This design was run with a modified .lib file in place of the original IHP SG13G2 PDK's. Gate delays, capacitances and power were changed (see the excerpt below), so these are not the results of the original IHP SG13G2. The PDK's .lef, .gds and wire RC files are unchanged.

`src/rtl/keypad_scan_ctrl.sv`:
```
// Keypad matrix front end: row scanning, per-key debounce and a small
// press/release event FIFO drained through a valid/ready handshake.
module keypad_scan_ctrl #(
  parameter int ROWS       = 4,
  parameter int COLS       = 4,
  parameter int SCAN_DIV   = 16,
  parameter int DEBOUNCE   = 4,
  parameter int FIFO_DEPTH = 4,
  localparam int KEYS      = ROWS * COLS,
  localparam int CODE_W    = (KEYS > 1) ? $clog2(KEYS) : 1,
  localparam int FCNT_W    = $clog2(FIFO_DEPTH + 1)
) (
  input  logic              clk,
  input  logic              reset,
  input  logic [COLS-1:0]   col_in,
  output logic [ROWS-1:0]   row_out,
  output logic              evt_valid,
  output logic [CODE_W:0]   evt_data,
  input  logic              evt_ready,
  output logic [FCNT_W-1:0] fifo_count,
  output logic              overflow
);

  localparam int ROW_W = (ROWS > 1) ? $clog2(ROWS) : 1;
  localparam int COL_W = (COLS > 1) ? $clog2(COLS) : 1;
  localparam int DIV_W = $clog2(SCAN_DIV);
  localparam int CNT_W = $clog2(DEBOUNCE + 1);
  localparam int PTR_W = $clog2(FIFO_DEPTH);

  // Scan state
  logic [DIV_W-1:0] div_q, div_d;
  logic [ROW_W-1:0] row_q, row_d;
  logic [ROWS-1:0]  row_out_q, row_out_d;
  logic [COLS-1:0]  samp_q, samp_d;
  logic [ROW_W-1:0] samp_row_q, samp_row_d;

  // Debounce state
  logic [KEYS-1:0]             stable_q, stable_d;
  logic [KEYS-1:0][CNT_W-1:0]  cnt_q, cnt_d;

  // FIFO state
  logic [FIFO_DEPTH-1:0][CODE_W:0] mem_q, mem_d;
  logic [PTR_W-1:0]  wr_ptr_q, wr_ptr_d;
  logic [PTR_W-1:0]  rd_ptr_q, rd_ptr_d;
  logic [FCNT_W-1:0] count_q, count_d;
  logic              ovf_q, ovf_d;

  logic              eval_en_s;
  logic [COL_W-1:0]  eval_col_s;
  logic [CODE_W-1:0] eval_code_s;
  logic              push_s;
  logic [CODE_W:0]   push_data_s;
  logic              pop_s;
  logic              full_s;
  logic              push_ok_s;

  // Row divider, row advance and end-of-period column capture
  always_comb begin
    div_d      = div_q;
    row_d      = row_q;
    row_out_d  = row_out_q;
    samp_d     = samp_q;
    samp_row_d = samp_row_q;
    if (div_q == DIV_W'(SCAN_DIV - 1)) begin
      div_d      = '0;
      samp_d     = col_in;
      samp_row_d = row_q;
      if (row_q == ROW_W'(ROWS - 1)) begin
        row_d = '0;
      end else begin
        row_d = row_q + ROW_W'(1);
      end
      row_out_d        = '0;
      row_out_d[row_d] = 1'b1;
    end else begin
      div_d = div_q + DIV_W'(1);
    end
  end

  assign eval_en_s   = (div_q < DIV_W'(COLS));
  assign eval_col_s  = div_q[COL_W-1:0];
  assign eval_code_s = CODE_W'((int'(samp_row_q) * COLS) + int'(eval_col_s));

  // One key of the previously sampled row is debounced per cycle
  always_comb begin
    stable_d    = stable_q;
    cnt_d       = cnt_q;
    push_s      = 1'b0;
    push_data_s = '0;
    if (eval_en_s) begin
      if (samp_q[eval_col_s] == stable_q[eval_code_s]) begin
        cnt_d[eval_code_s] = '0;
      end else if (cnt_q[eval_code_s] == CNT_W'(DEBOUNCE - 1)) begin
        stable_d[eval_code_s] = samp_q[eval_col_s];
        cnt_d[eval_code_s]    = '0;
        push_s                = 1'b1;
        push_data_s           = {samp_q[eval_col_s], eval_code_s};
      end else begin
        cnt_d[eval_code_s] = cnt_q[eval_code_s] + CNT_W'(1);
      end
    end else begin
      push_s = 1'b0;
    end
  end

  assign pop_s     = (count_q != '0) && evt_ready;
  assign full_s    = (count_q == FCNT_W'(FIFO_DEPTH));
  // A pop in the same cycle frees the slot a full FIFO would otherwise deny
  assign push_ok_s = push_s && (!full_s || pop_s);

  // Event FIFO pointers, occupancy and sticky drop flag
  always_comb begin
    mem_d    = mem_q;
    wr_ptr_d = wr_ptr_q;
    rd_ptr_d = rd_ptr_q;
    count_d  = count_q;
    ovf_d    = ovf_q;
    if (push_ok_s) begin
      mem_d[wr_ptr_q] = push_data_s;
      wr_ptr_d        = wr_ptr_q + PTR_W'(1);
    end else begin
      ovf_d = ovf_q | push_s;
    end
    if (pop_s) begin
      rd_ptr_d = rd_ptr_q + PTR_W'(1);
    end else begin
      rd_ptr_d = rd_ptr_q;
    end
    case ({push_ok_s, pop_s})
      2'b10:   count_d = count_q + FCNT_W'(1);
      2'b01:   count_d = count_q - FCNT_W'(1);
      default: count_d = count_q;
    endcase
  end

  // State registers
  always_ff @(posedge clk or posedge reset) begin
    if (reset) begin
      div_q      <= '0;
      row_q      <= '0;
      row_out_q  <= ROWS'(1);
      samp_q     <= '0;
      samp_row_q <= '0;
      stable_q   <= '0;
      cnt_q      <= '0;
      mem_q      <= '0;
      wr_ptr_q   <= '0;
      rd_ptr_q   <= '0;
      count_q    <= '0;
      ovf_q      <= 1'b0;
    end else begin
      div_q      <= div_d;
      row_q      <= row_d;
      row_out_q  <= row_out_d;
      samp_q     <= samp_d;
      samp_row_q <= samp_row_d;
      stable_q   <= stable_d;
      cnt_q      <= cnt_d;
      mem_q      <= mem_d;
      wr_ptr_q   <= wr_ptr_d;
      rd_ptr_q   <= rd_ptr_d;
      count_q    <= count_d;
      ovf_q      <= ovf_d;
    end
  end

  assign row_out    = row_out_q;
  assign evt_valid  = (count_q != '0);
  assign evt_data   = mem_q[rd_ptr_q];
  assign fifo_count = count_q;
  assign overflow   = ovf_q;

endmodule

```
`config.mk`:
```
export PLATFORM = ihp-sg13g2
export DESIGN_NAME = keypad_scan_ctrl
export DESIGN_NICKNAME = d
export VERILOG_FILES = /design/src/rtl/keypad_scan_ctrl.sv
export SDC_FILE = /design/constraint.sdc
export NUM_CORES = 1
export LEC_CHECK = 0
export ABC_AREA = 0
export BUFFER_PORTS_ARGS = -buffer_cell sg13g2_buf_2
export CAP_MARGIN = 10
export CORE_UTILIZATION = 55
export CTS_BUF_LIST = sg13g2_buf_16
export CTS_CLUSTER_SIZE = 8
export DETAILED_ROUTE_END_ITERATION = 7
export LIB_FILES = /design/modified/sg13g2_stdcell_typ_1p20V_25C.lib
export PLACE_DENSITY = 0.75
export REMOVE_ABC_BUFFERS = 1
export SYNTH_ARGS = -nofsm -noshare
export SYNTH_HDL_FRONTEND = slang
export SYNTH_SLANG_ARGS = --single-unit
```
`constraint.sdc`:
```
create_clock -name clk -period 7.8 [get_ports clk]
set_clock_uncertainty 0.15 [all_clocks]
set_input_delay 2.34 -clock clk [delete_from_list [all_inputs] [get_ports clk]]
set_output_delay 2.34 -clock clk [all_outputs]
set_load 0.02 [all_outputs]
```
`ihp-sg13g2_excerpts/config.mk`:
```
# Some lines of ihp-sg13g2/config.mk
# A value set with ?= is a default, which the design's own settings replace.
export DONT_USE_CELLS += \
sg13g2_lgcp_1 \
sg13g2_sighold \
sg13g2_slgcp_1 \
sg13g2_dfrbp_2
export CORE_MARGIN ?= 17.5
export PLACE_DENSITY ?= 0.65
export MIN_ROUTING_LAYER    ?= Metal2
export MAX_ROUTING_LAYER    ?= Metal5
```
`ihp-sg13g2_excerpts/tech.lef`:
```
# Some lines of ihp-sg13g2/lef/sg13g2_tech.lef
LAYER Metal1
  TYPE ROUTING ;
  DIRECTION HORIZONTAL ;
  PITCH 0.42 ;
  WIDTH 0.16 ;
END Metal1
LAYER Metal2
  TYPE ROUTING ;
  DIRECTION VERTICAL ;
  PITCH 0.48 ;
  WIDTH 0.20 ;
END Metal2
LAYER Metal3
  TYPE ROUTING ;
  DIRECTION HORIZONTAL ;
  PITCH 0.42 ;
  WIDTH 0.20 ;
END Metal3
LAYER Metal4
  TYPE ROUTING ;
  DIRECTION VERTICAL ;
  PITCH 0.48 ;
  WIDTH 0.20 ;
END Metal4
LAYER Metal5
  TYPE ROUTING ;
  DIRECTION HORIZONTAL ;
  PITCH 0.42 ;
  WIDTH 0.20 ;
END Metal5
# Some lines of ihp-sg13g2/lef/sg13g2_stdcell.lef
SITE CoreSite
  CLASS CORE ;
  SIZE 0.48 BY 3.78 ;
END CoreSite
```
`ihp-sg13g2_excerpts/setRC.tcl`:
```
# Some lines of ihp-sg13g2/setRC.tcl
# kohm/um and pF/um, for estimates until the routed wires are extracted.
set_layer_rc -layer Metal2 -resistance 2.53519E-03 -capacitance 1.69121E-04
set_layer_rc -layer Metal3 -resistance 1.54329E-03 -capacitance 1.82832E-04
set_layer_rc -layer Metal4 -resistance 6.31424E-04 -capacitance 1.66454E-04
set_layer_rc -layer Metal5 -resistance 6.84051E-04 -capacitance 8.57431E-05
set_wire_rc -signal -resistance 2.07259E-03 -capacitance 1.73072E-04
set_wire_rc -clock -resistance 2.48603E-03 -capacitance 1.44812E-04
```
`ihp-sg13g2_excerpts/modified/cells.lib`:
```
/* modified .lib (not the original values) */
/* Excerpt of the modified library that the flow read. Cells: for some kinds of gate, the type with
   the most instances after synthesis of the first run. Some cells of the worst setup path after
   synthesis of the first run are included. Delay tables are given for some arcs of that path, cut
   to the rows and columns near its slews and loads. Of an arc's conditions, only those that set its
   delay on the path are kept. The other tables are samples, cut to their first index points.
   Everything else is left out. */
/* /design/modified/sg13g2_stdcell_typ_1p20V_25C.lib (modified) */
library (sg13g2_stdcell_typ_1p20V_25C) {
  delay_model : table_lookup;
  capacitive_load_unit (1,pf);
  leakage_power_unit : "1pW";
  time_unit : "1ns";
  voltage_unit : "1V";
  input_threshold_pct_fall : 50;
  input_threshold_pct_rise : 50;
  nom_voltage : 1.2;
  output_threshold_pct_fall : 50;
  output_threshold_pct_rise : 50;
  slew_lower_threshold_pct_fall : 20;
  slew_lower_threshold_pct_rise : 20;
  slew_upper_threshold_pct_fall : 80;
  slew_upper_threshold_pct_rise : 80;
  power_lut_template (POWER_7x7ds1) {
    variable_1 : input_transition_time;
    variable_2 : total_output_net_capacitance;
  }
  lu_table_template (TIMING_DELAY_7x7ds1) {
    variable_1 : input_net_transition;
    variable_2 : total_output_net_capacitance;
  }
  power_lut_template (passive_POWER_7x1ds1) {
    variable_1 : input_transition_time;
  }
  cell (sg13g2_a22oi_1) {
    area : 10.8486;
    cell_leakage_power : 116.647;
    pin (Y) {
      direction : "output";
      function : "!((A1*A2)+(B1*B2))";
      timing () {
        related_pin : "A1";
        timing_sense : negative_unate;
        timing_type : combinational;
        cell_rise (TIMING_DELAY_7x7ds1) {
          index_1 ("0.0186, 0.0966");
          index_2 ("0.001, 0.0234");
          values ( \
            "0.0562383, 0.192972", \
            "0.0853091, 0.22761" \
          );
        }
      }
    }
    pin (A1) {
      direction : "input";
      capacitance : 0.00397262;
    }
    pin (A2) {
      direction : "input";
      capacitance : 0.00396248;
    }
    pin (B1) {
      direction : "input";
      capacitance : 0.00388847;
    }
    pin (B2) {
      direction : "input";
      capacitance : 0.0038597;
    }
  }
  cell (sg13g2_and3_1) {
    area : 12.7008;
    cell_leakage_power : 77.7309;
    pin (X) {
      direction : "output";
      function : "(A*B*C)";
      timing () {
        related_pin : "A";
        timing_sense : positive_unate;
        timing_type : combinational;
        cell_rise (TIMING_DELAY_7x7ds1) {
          index_1 ("0.0186, 0.0966, 0.174");
          index_2 ("0.001, 0.0234, 0.039");
          values ( \
            "0.122265, 0.225091, 0.284881", \
            "0.165512, 0.269032, 0.329214", \
            "0.196995, 0.302603, 0.362814" \
          );
        }
      }
    }
    pin (A) {
      direction : "input";
      capacitance : 0.00319501;
    }
    pin (B) {
      direction : "input";
      capacitance : 0.00316816;
    }
    pin (C) {
      direction : "input";
      capacitance : 0.00317832;
    }
  }
  cell (sg13g2_buf_1) {
    area : 7.2576;
    cell_leakage_power : 78.3251;
    pin (X) {
      direction : "output";
      function : "A";
      timing () {
        related_pin : "A";
        timing_sense : positive_unate;
        timing_type : combinational;
        cell_rise (TIMING_DELAY_7x7ds1) {
          index_1 ("0.0186, 0.0966");
          index_2 ("0.0648, 0.108");
          values ( \
            "0.36931, 0.56155", \
            "0.423504, 0.616038" \
          );
        }
      }
    }
    pin (A) {
      direction : "input";
      capacitance : 0.00296504;
    }
  }
  cell (sg13g2_dfrbpq_1) {
    area : 48.9888;
    cell_leakage_power : 474.78;
    pin (Q) {
      direction : "output";
      function : "IQ";
      timing () {
        related_pin : "CLK";
        timing_sense : non_unate;
        timing_type : rising_edge;
        cell_rise (TIMING_DELAY_7x7ds1) {
          index_1 ("0.0186, 0.0966");
          index_2 ("0.001, 0.0234");
          values ( \
            "0.204769, 0.290238", \
            "0.253987, 0.34021" \
          );
        }
      }
    }
    pin (CLK) {
      direction : "input";
      capacitance : 0.00332362;
      internal_power () {
        rise_power (passive_POWER_7x1ds1) {
          index_1 ("0.0186, 0.0966, 0.174");
          values ( \
            "0.0210994, 0.0203616, 0.020412" \
          );
        }
      }
    }
    pin (D) {
      direction : "input";
      capacitance : 0.00170354;
    }
    pin (RESET_B) {
      direction : "input";
      capacitance : 0.00610399;
    }
    ff (IQ,IQN) {
      clear : "RESET_B'";
      clocked_on : "CLK";
      next_state : "D";
    }
  }
  cell (sg13g2_inv_1) {
    area : 5.4432;
    cell_leakage_power : 52.2927;
    pin (Y) {
      direction : "output";
      function : "!(A)";
      timing () {
        related_pin : "A";
        timing_sense : negative_unate;
        timing_type : combinational;
        cell_rise (TIMING_DELAY_7x7ds1) {
          index_1 ("0.0186, 0.0966, 0.174");
          index_2 ("0.001, 0.0234");
          values ( \
            "0.0333148, 0.137533", \
            "0.0645301, 0.206354", \
            "0.0801241, 0.260869" \
          );
        }
      }
    }
    pin (A) {
      direction : "input";
      capacitance : 0.00346961;
    }
  }
  cell (sg13g2_mux2_1) {
    area : 18.144;
    cell_leakage_power : 123.169;
    pin (X) {
      direction : "output";
      function : "(!S*A0)+(S*A1)";
      internal_power () {
        related_pin : "S";
        rise_power (POWER_7x7ds1) {
          index_1 ("0.0186, 0.0966");
          index_2 ("0.001, 0.0234");
          values ( \
            "0.0114367, 0.0119163", \
            "0.0113216, 0.0117769" \
          );
        }
      }
    }
    pin (A0) {
      direction : "input";
      capacitance : 0.00394838;
    }
    pin (A1) {
      direction : "input";
      capacitance : 0.00409615;
    }
    pin (S) {
      direction : "input";
      capacitance : 0.00717144;
    }
  }
  cell (sg13g2_mux4_1) {
    area : 38.1024;
    pin (X) {
      direction : "output";
      function : "(A0*(!S0*!S1))+(A1*(S0*!S1))+(A2*(!S0*S1))+(A3*(S0*S1))";
      timing () {
        related_pin : "S0";
        timing_sense : negative_unate;
        timing_type : combinational;
        when : "(A2 * !A3 * S1)";
        cell_fall (TIMING_DELAY_7x7ds1) {
          index_1 ("0.3294, 0.6408");
          index_2 ("0.001, 0.0234");
          values ( \
            "0.50761, 0.645306", \
            "0.602551, 0.740705" \
          );
        }
      }
    }
    pin (A0) {
      direction : "input";
      capacitance : 0.00395101;
    }
    pin (A1) {
      direction : "input";
      capacitance : 0.00391883;
    }
    pin (A2) {
      direction : "input";
      capacitance : 0.00394909;
    }
    pin (A3) {
      direction : "input";
      capacitance : 0.00403679;
    }
    pin (S0) {
      direction : "input";
      capacitance : 0.0117133;
    }
    pin (S1) {
      direction : "input";
      capacitance : 0.00712563;
    }
  }
  cell (sg13g2_nand2_1) {
    area : 7.2576;
    cell_leakage_power : 85.3079;
    pin (Y) {
      direction : "output";
      function : "!(A*B)";
      timing () {
        related_pin : "A";
        timing_sense : negative_unate;
        timing_type : combinational;
        cell_rise (TIMING_DELAY_7x7ds1) {
          index_1 ("0.0186, 0.0966, 0.174");
          index_2 ("0.001, 0.0234, 0.039");
          values ( \
            "0.0268072, 0.102495, 0.153513", \
            "0.0515726, 0.152825, 0.205663", \
            "0.0639316, 0.192703, 0.251852" \
          );
        }
      }
    }
    pin (A) {
      direction : "input";
      capacitance : 0.0034054;
    }
    pin (B) {
      direction : "input";
      capacitance : 0.00351418;
    }
  }
  cell (sg13g2_nor3_1) {
    area : 9.072;
    cell_leakage_power : 82.7232;
    pin (Y) {
      direction : "output";
      function : "!(A+B+C)";
      timing () {
        related_pin : "A";
        timing_sense : negative_unate;
        timing_type : combinational;
        cell_rise (TIMING_DELAY_7x7ds1) {
          index_1 ("0.0186, 0.0966, 0.174");
          index_2 ("0.001, 0.0234");
          values ( \
            "0.115918, 0.416159", \
            "0.154533, 0.457506", \
            "0.177985, 0.490271" \
          );
        }
      }
    }
    pin (A) {
      direction : "input";
      capacitance : 0.0030712;
    }
    pin (B) {
      direction : "input";
      capacitance : 0.00308271;
    }
    pin (C) {
      direction : "input";
      capacitance : 0.00295674;
    }
  }
  cell (sg13g2_o21ai_1) {
    area : 9.072;
    cell_leakage_power : 94.98;
    pin (Y) {
      direction : "output";
      function : "!((A1+A2)*B1)";
      timing () {
        related_pin : "A1";
        timing_sense : negative_unate;
        timing_type : combinational;
        cell_rise (TIMING_DELAY_7x7ds1) {
          index_1 ("0.0186, 0.0966");
          index_2 ("0.001, 0.0234, 0.039");
          values ( \
            "0.0842203, 0.28177, 0.41704", \
            "0.120139, 0.3226, 0.458227" \
          );
        }
      }
      internal_power () {
        related_pin : "B1";
        rise_power (POWER_7x7ds1) {
          index_1 ("0.0186, 0.0966");
          index_2 ("0.001, 0.0234");
          values ( \
            "0.00226124, 0.00294696", \
            "0.00205646, 0.00263182" \
          );
        }
      }
    }
    pin (A1) {
      direction : "input";
      capacitance : 0.00343898;
    }
    pin (A2) {
      direction : "input";
      capacitance : 0.00340741;
    }
    pin (B1) {
      direction : "input";
      capacitance : 0.00327382;
    }
  }
  cell (sg13g2_or2_1) {
    area : 9.072;
    cell_leakage_power : 94.2139;
    pin (X) {
      direction : "output";
      function : "(A+B)";
      timing () {
        related_pin : "A";
        timing_sense : positive_unate;
        timing_type : combinational;
        cell_rise (TIMING_DELAY_7x7ds1) {
          index_1 ("0.0186, 0.0966");
          index_2 ("0.001, 0.0234");
          values ( \
            "0.081168, 0.176171", \
            "0.134684, 0.23044" \
          );
        }
      }
    }
    pin (A) {
      direction : "input";
      capacitance : 0.002765;
    }
    pin (B) {
      direction : "input";
      capacitance : 0.00257277;
    }
  }
  cell (sg13g2_xnor2_1) {
    area : 14.5152;
    cell_leakage_power : 109.07;
    pin (Y) {
      direction : "output";
      function : "!(A^B)";
      timing () {
        related_pin : "A";
        timing_sense : non_unate;
        timing_type : combinational;
        cell_rise (TIMING_DELAY_7x7ds1) {
          index_1 ("0.0186, 0.0966");
          index_2 ("0.001, 0.0234");
          values ( \
            "0.0728908, 0.249796", \
            "0.109797, 0.292901" \
          );
        }
      }
    }
    pin (A) {
      direction : "input";
      capacitance : 0.0053407;
    }
    pin (B) {
      direction : "input";
      capacitance : 0.00483389;
    }
  }
}
```
(results with the modified .lib)
# Use of the excerpt's cells after synthesis of the first run
# synth_cell_usage
lib_cell	n	area_um2
dfrbpq_1	108	5290.8
mux2_1	84	1524.1
nand2_1	42	304.8
o21ai_1	35	317.5
mux4_1	20	762.0
inv_1	10	54.4
xnor2_1	9	130.6
buf_1	9	65.3
nor3_1	8	72.6
a22oi_1	7	75.9
or2_1	4	36.3
and3_1	3	38.1
types not in the excerpt (19)	61	734.8
all cells	400	9407.4

# Slew, load and delay along the worst setup path after synthesis of the first run
# Ideal clock, no wire load.
# synth_launch
path_kind	reg-to-output
launch_clk_at_ns	0.0000
# synth_arcs
lib_cell	pins	edges	input_slew_ns	output_load_pF	cell_delay_ns
dfrbpq_1	CLK -> Q	rise -> rise	0.0000	0.0030	0.2007
buf_1	A -> X	rise -> rise	0.0326	0.0786	0.4405
mux4_1	S0 -> X	rise -> fall	0.5224	0.0200	0.6835
# synth_capture
arrival_ns	1.3246
required_ns	5.3100
setup_slack_ns	3.9854

(results with the modified .lib)
==> results.md, run 1 <==
- Peak VDD IR: a little over 0.002 V
- Post-synth top flop: dfrbpq_1
- Worst Tran Pin Value: 0.7406 ns
- Register area share after synthesis: 0.5624
- Cell accounting for the most synthesized area: dfrbpq_1
- Post-route setup slack: just under 3 ns
- CTS root buffer: buf_16
- Via count: 3220
- Largest family of logic cells by synthesized area: multiplexers
- Slew margin rel.: 0.7046
- Setup crit end kind: flip-flop
- Metal3 usage: 0.1185
- Die Area: approximately 0.027 mm²
- Grt total ovfl: 0
- Req. time, crit path: around 7.9 ns
- Gr busiest metal: Metal2
- PwrDens: 200.3 mW/mm²
- Hold Violations, Final: 0
- Crit Path Class: reg -> reg
- Routed wl Metal4: 253 µm
- Hold-fix buffers, CTS: 0
- Rows: 34
- Top cells by count, synth: 108 x dfrbpq_1, 84 x mux2_1, 42 x nand2_1
- Max Buffers Root-to-Sink: 2
- Hold Path Class: reg -> reg
- CP Launch Type: flip-flop
- Placed Cells: ~430
- Simple-gate area share of the yosys netlist: 0.08062
- Leakage: 317.4 nW
- Remaining DRCs: 0
- DRT Wirelength: approximately 14000 µm
- Fmax: between 200 and 250 MHz
- Area Growth Syn to Fin: 9.585%
- Critical Path End: mem_q[11]
- Vias per Instance: 7.077
- H-Tree Depth: 4
- Routability cong.: ~0.48
- Setup WS pre-CTS: roughly 3 ns
- Metal2 global-route usage: 0.1786
- Failing checks: max-fanout violations
- R2r worst-path depth: 11
- Crit path max fanout: 8
- Final Cycle Share: 0.6280
- Reg area: between 0.005 and 0.006 mm²
- Hold path depth: 1
- Share of cells above drive strength 1: 0.08791
- Global-route wire length before repair: 23080 µm
- Antenna Nets Post-Route: 0
- Post-CTS Repair Setup Buffers: 0
- Die H: approximately 170 µm
- Metal4 Usage GRT: 0
- Count of final setup violators: 0
- Starting Density: 0.5627
- Syn avg cell area: about 24 µm²
- Count leader, synth: dfrbpq_1
- Post-DR wirelength/cell: 31.11 µm
- First-pass detailed-route iteration total: 4
- Tapcell Cnt: 0
- Yosys Warn Count: 1
- Final setup TNS: 0 ns
- CP arrival: between 4 and 5 ns
- Synth top area share: 0.5624
- Fin. max-slew vios: 0
- Reg-to-reg setup timing slack: between 2 and 3 ns
- TritonCTS Sinks: roughly 110
- IO Pins: 21
- Tmin final: 4.899 ns
- # Max-Cap Violations: 0
- Post-Layout Cell Count: approximately 460
- Mapped Cells: 400
- TritonCTS clock tree: done
- Area occupied by multi-input gates: between 0.003 and 0.004 mm²
- Final #Nets: 460
- Pin count of the biggest net entering global routing: 17
- Compound-Gate Fraction of Synth Area: 0.05031
- Synthesized cell area: about 0.0094 mm²
- Worst hold start: overflow
- Metal2 wire length: 7335 µm
- Total GRT Usage: 0.07262
- Die W: about 170 µm
- Core ar.: around 0.017 mm²
- Number of fill cells: roughly 780
- Synth area leaders: dfrbpq_1 56%, mux2_1 16%, mux4_1 8.1%, o21ai_1 3.4%, nand2_1 3.2%
- Hold WS: ~0.23 ns
- Mux contribution to synthesized area: 0.2430
- Port Buffers: 20
- Critical path launch point: div_q[1]
- 1st-iter DRT viols: 192
- RSZ-0062 raised after global routing: false
- Outcome: finished with violations
- Initial antenna violation count: 0
- FF-to-FF Start: div_q[1]
- Metal3 WL: roughly 6600 µm
- Post-synthesis xor/xnor area fraction: 0.01697
- Flops & latches, synth: about 110
- Max-fanout violation count: 1
- Synth unique cells: 31
- Clk Latency, worst-skew pair: 0.41 ns
- Vias in the first global route: around 3400
- Reg2reg end: mem_q[11]
- Post-cts resize count: 0
- Final HPWL DP: slightly above 10000 µm
- Clk slew on worst S/H paths: 0.05 ns
- Diodes inserted: 0
- CTS buffer count: 17
final cells by class:
cell class | instances | share of cell area
Timing Repair Buffer | 62 | 0.04717
Clock buffer | 17 | 0.07480
Multi-Input combinational cell | 253 | 0.3567
Sequential cell | 108 | 0.5132
Inverter | 11 | 0.005984
Clock inverter | 4 | 0.002112
worst min path at each step:
| stage | to | slack, ns |
|---|---|---|
| 2_1_floorplan | mem_q[15] | 0.21 |
| 3_3_place_gp | overflow | 0.21 |
| 3_5_place_dp | overflow | 0.22 |
| 4_1_cts | overflow | 0.24 |
| 5_1_grt | overflow | 0.26 |
| 6_report | overflow | 0.23 |
where the power goes:
group	internal [mW]	switching [mW]
registers	1.42	0.00202
clock network	0.440	0.183
logic	0.00770	0.0119
total	1.87	0.197
registers in the layout, summed over array words and instances (netlist names):
| name | count |
|---|---|
| div_q | 4 |
| stable_q | 16 |
| samp_q | 4 |
| wr_ptr_q | 2 |
| row_q | 2 |
| rd_ptr_q | 2 |
| fifo_count | 3 |
| row_out | 4 |
| mem_q | 20 |
| cnt_q | 48 |
| overflow | 1 |
| samp_row_q | 2 |
per-stage QoR:
stage / utilization / instance area, µm² / total power, mW
after floorplan: - / 9030 / 1.468
after global placement: 0.5692 / 9517 / 1.462
after detailed placement: 0.5692 / 9517 / 1.462
after CTS: 0.6167 / 10310 / 2.071
after global routing: 0.6167 / 10310 / 2.091
final: 0.6167 / 10310 / 2.065
routing by layer:
layer | up-vias | share of wire
Metal1 | 1640 | -
Metal3 | 51 | 0.46
Metal2 | 1529 | 0.52
Metal4 | 0 | 0.018
Metal5 | - | 0
cells in the final DEF (no fill, tap or decap):
| master | synthesis | final |
|---|---|---|
| dfrbpq_1 | 108 | 108 |
| buf_16 | 2 | 17 |
| nor2_1 | 7 | 7 |
| nand3_1 | 6 | 6 |
| mux2_1 | 84 | 84 |
| nand2_1 | 42 | 42 |
| inv_1 | 10 | 14 |
| nand3b_1 | 2 | 2 |
| buf_2 | 8 | 20 |
| and4_1 | 1 | 1 |
| and2_1 | 3 | 3 |
| a221oi_1 | 1 | 1 |
| inv_2 | 1 | 1 |
| o21ai_1 | 35 | 35 |
| nor3_1 | 8 | 8 |
| and3_1 | 3 | 3 |
| nor2b_1 | 2 | 2 |
| a22oi_1 | 7 | 7 |
| nor2_2 | 2 | 2 |
| a21o_1 | 3 | 3 |
| a21oi_1 | 3 | 3 |
| xor2_1 | 2 | 2 |
| or3_1 | 2 | 2 |
| mux4_1 | 20 | 20 |
| nand2b_1 | 4 | 4 |
| nand4_1 | 3 | 3 |
| buf_1 | 9 | 42 |
| or2_1 | 4 | 4 |
| xnor2_1 | 9 | 9 |
critical path, cell delays in order, from the launching register on:
cell and delay (ns):
dfrbpq_1 0.36, buf_1 0.43, buf_1 0.52, buf_1 0.55, mux4_1 0.40, a22oi_1 0.17
and3_1 0.27, and4_1 0.39, buf_1 0.37, and2_1 0.29, nand3b_1 0.45, mux2_1 0.39
kinds of logic after synthesis:
logic type / after synthesis
flip-flops: 108
multiplexers: 104
AND/OR/NAND/NOR: 89
AO/OA/AOI/OAI: 49
buffers and inverters: 39
XOR/XNOR: 11
Note: power is estimated with default switching activity, not from simulation.
==> run 2: changes to the inputs <==
Clock period 7.8 ns to 4.6 ns, I/O delays scaled along.
(results with the modified .lib)
==> run 2 against run 1 <==
The run still ends with max-fanout violations unresolved. Count of clock-buffer cells in the layout stayed put. Cell area is 0.33% higher. Utilization is 0.21 points higher. Critical path depth is 3 lower. Cell count is 0.66% higher. Via count is 0.56% higher. Global-route usage is 0.053 points higher. Die area stayed put. Worst hold slack worse by 0.0099 ns.
==> results.md, run 2 (synthesis results as in run 1) <==
- Die H: about 170 µm
- Req. time, crit path: 4.70 ns
- Leakage: roughly 320 nW
- Total GRT Usage: 0.07316
- Area Growth Syn to Fin: 9.952%
- Max stage delay on crit path: ~0.7 ns
- CP Launch Type: flip-flop
- Most frequent cells in the layout: 108 x dfrbpq_1, 84 x mux2_1, 42 x nand2_1
- Final Cycle Share: 0.8497
- Highest Signal Layer: Metal4
- H-Tree Depth: 4
- Max reg flops: between 40 and 50
- Vias per Instance: a little over 7
- Antenna Nets Post-Route: 0
- Pin count of the biggest net entering global routing: 17
- Die W: approximately 170 µm
- Tmin final: between 3 and 4 ns
- PwrDens: roughly 340 mW/mm²
- CTS root buffer: buf_16
- Grt total ovfl: 0
- DRT Wirelength: 14260 µm
- Diodes inserted: 0
- Worst hold start: overflow
- Post-CTS Repair Setup Buffers: 0
- Placed Instance Area: about 0.0096 mm²
- Global-route wire length before repair: between 20000 and 25000 µm
- Clk slew on worst S/H paths: ~0.050 ns
- IO Pins: 21
- Crit path max fanout: 8
- # Max-Cap Violations: 0
- Hold-fix buffers, CTS: 0
- Outcome: finished with violations
- Peak VDD IR: approximately 0.0029 V
- Routed wl Metal4: around 320 µm
- Clk Latency, worst-skew pair: between 0.4 and 0.5 ns
- Max Buffers Root-to-Sink: 2
- Failing checks: max-fanout violations
- TritonCTS Sinks: roughly 110
- Fin. max-slew vios: 0
- Post-cts resize count: 0
- Share of cells above drive strength 1: 0.09607
- FF-to-FF Start: div_q[1]
- Worst Tran Pin Value: between 0.7 and 0.8 ns
- 1st-iter DRT viols: 189
- Remaining DRCs: 0
- Crit Path Class: reg -> reg
- Max-fanout violation count: 1
- Metal2 wire length: approximately 7400 µm
- Routability cong.: 0.4970
- Biggest regs: cnt_q: 48 flops, mem_q: 20 flops, stable_q: 16 flops
- Rows: 34
- Count of final setup violators: 0
- Placed Cells: roughly 440
- Core ar.: approximately 0.017 mm²
- Final setup TNS: 0 ns
- CTS buffer count: 17
- Crit path top cell by count: buf_1
- TritonCTS clock tree: done
- Tapcell Cnt: 0
- Design Area, Final: 0.01034 mm²
- Fmax: approximately 260 MHz
- Top delay family on crit path: simple AND/OR/NAND/NOR gates
- Die Area: roughly 0.027 mm²
- Vias in the first global route: ~3500
- Starting Density: 0.5627
- Final #Nets: roughly 460
- Final HPWL DP: between 10000 and 15000 µm
- Power after layout: ~3.5 mW
- Hold Path Class: reg -> reg
- Via count: around 3200
- Slew margin rel.: 0.6984
- Buf/Inv on CP: 2
- Critical path launch point: div_q[1]
- Commonest non-fill, non-tap cell in the layout: dfrbpq_1
- Setup crit end kind: flip-flop
- Post-DR wirelength/cell: roughly 31 µm
- CP max-delay cell: nand4_1
- Initial antenna violation count: 0
- Critical Path, Cell by Cell: buf_1, buf_1, mux4_1, a22oi_1, and3_1, and4_1, nand4_1, mux2_1
- Hold Violations, Final: 0
- First-pass detailed-route iteration total: 4
- RSZ-0062 raised after global routing: false
- Metal3 WL: about 6600 µm
- Post-Layout Cell Count: between 400 and 500
- CP arrival: around 4.0 ns
- Port Buffers: 20
- Most flop-heavy register: cnt_q
==> run 2: cell types whose count changed in the layout (fill, tap and decap cells not counted), sizes merged <==
cell,previous run,this run
buf,79,82
==> run 2: final cells by class <==
type / instances / area, µm²
fillers: 777 / 6374
multi-input cells: 253 / 3678
clock buffers: 17 / 771.1
clock inverters: 4 / 21.77
repair buffers: 65 / 520.7
inverters: 11 / 61.69
flip-flops and latches: 108 / 5291
==> run 2: path summary, 6_finish.rpt <==
kind | to | slack (ns) | cells after the start
worst max-delay path | mem_q[18] | 0.69 | 8
worst min-delay path | overflow | 0.22 | 1
worst max register to register | mem_q[18] | 0.69 | 8
worst min register to register | overflow | 0.22 | 1
max in group asynchronous | cnt_q[6] | 1.88 | 5
min in group asynchronous | cnt_q[18] | 1.61 | 3
==> run 2: per-layer routing <==
layer,vias to the layer above,track usage
Metal1,1646,-
Metal2,1531,0.1782
Metal3,61,0.1185
Metal4,0,0.002793
Metal5,-,0
==> run 2: where the power goes <==
part | switching (mW) | internal (mW)
clock | 0.309 | 0.747
sequential | 0.00351 | 2.41
combinational | 0.0203 | 0.0134
==> run 2: metrics by stage <==
step                  util  worst slack (ns)  hold slack [ns]
finish              0.6187            0.6915           0.2248
global route        0.6187            0.4730           0.2439
floorplan                -           -0.9490           0.2076
CTS                 0.6187            0.7157           0.2293
detailed placement  0.5713            0.7483           0.2103
global placement    0.5713            0.9377           0.1994
==> run 3: changes to the inputs <==
Settings changed: ABC_AREA 0 to 1, PLACE_DENSITY 0.75 to 0.74.
Clock period 4.6 ns to 4 ns, I/O delays scaled along.
(results with the modified .lib)
==> run 3 against run 2 <==
The run still ends with max-fanout violations unresolved. Critical path depth is 6 higher. Power grew 16%. Sequential share of layout area fell by 6.7 points. Global-route usage is 1.8 points higher. Die area up 13%. Register-to-register slack worse by 0.39 ns. Critical path type unchanged.
==> results.md, run 3 <==
- Worst hold start: overflow
- Die H: around 180 µm
- Commonest non-fill, non-tap cell in the layout: nand2_1
- Grt total ovfl: 0
- Count of final setup violators: 0
- Setup WS pre-CTS: about 0.28 ns
- CP Launch Type: flip-flop
- Post-DR wirelength/cell: around 25 µm
- Port Buffers: 20
- Most frequent cells in the layout: 138 x nand2_1, 127 x o21ai_1, 108 x dfrbpq_1
- Tapcell Cnt: 0
- Share of cells above drive strength 1: 0.09147
- Hold-fix buffers, CTS: 0
- Clk slew on worst S/H paths: around 0.050 ns
- Critical Path, Cell by Cell: inv_8, buf_1, nand2_1, buf_1, o21ai_1, o21ai_1, nand2_1, nor2_2, nor2b_2, nand3_1, nor2b_2, nand2_2, buf_1, o21ai_1
- Antenna Nets Post-Route: 0
- Leakage: between 300 and 400 nW
- Synth area leaders: dfrbpq_1 48%, o21ai_1 11%, nand2_1 9.2%, a22oi_1 6.3%, nor2b_1 4.1%
- Final cell utilization of the core: 0.6216
- Worst Tran Pin Value: roughly 0.61 ns
- Max Buffers Root-to-Sink: 2
- Core ar.: 0.01914 mm²
- Max reg flops: 48
- FF-to-FF Start: div_q[0]
- Yosys Warn Count: 1
- Routability cong.: approximately 0.48
- Pin count of the biggest net entering global routing: 17
- CTS root buffer: buf_16
- Vias per Instance: 6.622
- IO Pins: 21
- CTS buffer count: 17
- Final setup TNS: 0 ns
- PwrDens: 340.6 mW/mm²
- Fmax: roughly 270 MHz
- Most flop-heavy register: cnt_q
- Total GRT Usage: 0.09159
- Count leader, synth: nand2_1
- First-pass detailed-route iteration total: 4
- Register area share after synthesis: 0.4839
- Top cells by count, synth: 139 x nand2_1, 127 x o21ai_1, 108 x dfrbpq_1
- RSZ-0062 raised after global routing: false
- Fin. max-slew vios: 0
- Placed Cells: 784
- Global-route wire length before repair: 33260 µm
- TritonCTS Sinks: about 110
- Final Cycle Share: 0.9255
- Via count: ~5400
- Hold Violations, Final: 0
- 1st-iter DRT viols: 330
- Mapped Cells: 742
- Slew margin rel.: 0.7575
- Biggest regs: cnt_q: 48 flops, mem_q: 20 flops, stable_q: 16 flops
- Failing checks: max-fanout violations
- Syn avg cell area: 14.74 µm²
- Area Growth Syn to Fin: 8.794%
- Req. time, crit path: 4.07 ns
- Post-synth top flop: dfrbpq_1
- Crit path max fanout: 8
- Rows: 36
- Power after layout: approximately 4.1 mW
- Crit Path Class: reg -> reg
- Mux contribution to synthesized area: 0.004979
- Die Area: about 0.031 mm²
- Number of fill cells: around 980
- Initial antenna violation count: 0
- DRT Wirelength: slightly above 20000 µm
- H-Tree Depth: 4
- Post-Layout Cell Count: slightly above 800
- CP arrival: ~3.8 ns
- Post-route setup slack: 0.2982 ns
- Design Area, Final: 0.01190 mm²
- Placed Instance Area: ~0.011 mm²
- Critical path launch point: div_q[0]
- Synth unique cells: 28
- Flops & latches, synth: about 110
- Synth top area share: 0.4839
- Peak VDD IR: ~0.0057 V
- Max-fanout violation count: 1
- Tmin final: ~3.7 ns
- CP max-delay cell: dfrbpq_1
- Setup crit end kind: flip-flop
- Simple-gate area share of the yosys netlist: 0.2159
- Compound-Gate Fraction of Synth Area: 0.1961
- Largest family of logic cells by synthesized area: simple AND/OR/NAND/NOR gates
- Starting Density: 0.5714
- Post-synthesis xor/xnor area fraction: 0.01460
- Outcome: finished with violations
- Max stage delay on crit path: between 0.4 and 0.5 ns
- Final #Nets: approximately 810
- Hold Path Class: reg -> reg
- TritonCTS clock tree: done
- Diodes inserted: 0
- Hold WS: 0.2427 ns
- Vias in the first global route: roughly 5300
- # Max-Cap Violations: 0
- Die W: roughly 180 µm
- Clk Latency, worst-skew pair: between 0.4 and 0.5 ns
- Cell accounting for the most synthesized area: dfrbpq_1
- Synthesized cell area: roughly 0.011 mm²
- Final HPWL DP: between 15000 and 20000 µm
- Remaining DRCs: 0
## run 3: cell count changes in the layout (fill, tap and decap cells not counted), moves of 22 or more
cell     previous run  this run
a21oi_1             3        25
a22oi_1             7        63
buf_1              41        67
inv_1              14        61
mux2_1             84         3
nand2_1            42       138
nor2_1              7        53
nor2b_1             2        50
o21ai_1            35       127
## run 3: power by group
group | switching (mW) | total [mW] | internal (mW)
combinational | 0.0404 | 0.0603 | 0.0198
clock | 0.361 | 1.22 | 0.859
sequential | 0.00418 | 2.77 | 2.77
total | 0.406 | 4.05 | 3.65
## run 3: final timing paths
kind                             end  cells after the start  slack [ns]
min                         overflow                      1        0.24
max                         mem_q[5]                     14        0.30
max reg2reg                 mem_q[5]                     14        0.30
max in group asynchronous  cnt_q[47]                      4        1.64
min in group asynchronous   mem_q[4]                      3        1.40
min reg2reg                 overflow                      1        0.24
## run 3: layout make-up
class / count / area (µm²) / share of cell area
Sequential cell: 108 / 5291 / 0.4447
Multi-Input combinational cell: 527 / 4725 / 0.3971
Clock buffer: 17 / 771.1 / 0.06482
Timing Repair Buffer: 91 / 709.4 / 0.05963
Inverter: 62 / 379.2 / 0.03187
Clock inverter: 4 / 21.77 / 0.001830
## run 3: kinds of logic after synthesis
| family | Yosys count |
|---|---|
| AND/OR/NAND/NOR | 292 |
| AO/OA/AOI/OAI | 221 |
| XOR/XNOR | 11 |
| multiplexers | 3 |
| flip-flops | 108 |
| buffers and inverters | 107 |
## run 3: worst max-delay path: cells and delay by family (launching register included)
kind | cells | cell delay [ns]
AOI/OAI and AO/OA | 3 | 0.40
buffers and inverters | 4 | 0.89
DFF | 1 | 0.48
and+or+nand+nor | 7 | 1.59
## run 3: per-layer routing
layer   track usage  routed length, µm
Metal2       0.2330              10590
Metal3       0.1415               8856
Metal4     0.002040               1109
Metal5            0                 28
## run 3: repair_timing
item	in CTS	in global routing
setup buffers	0	4
setup endpoints to repair	0	24
gates resized for setup	0	1
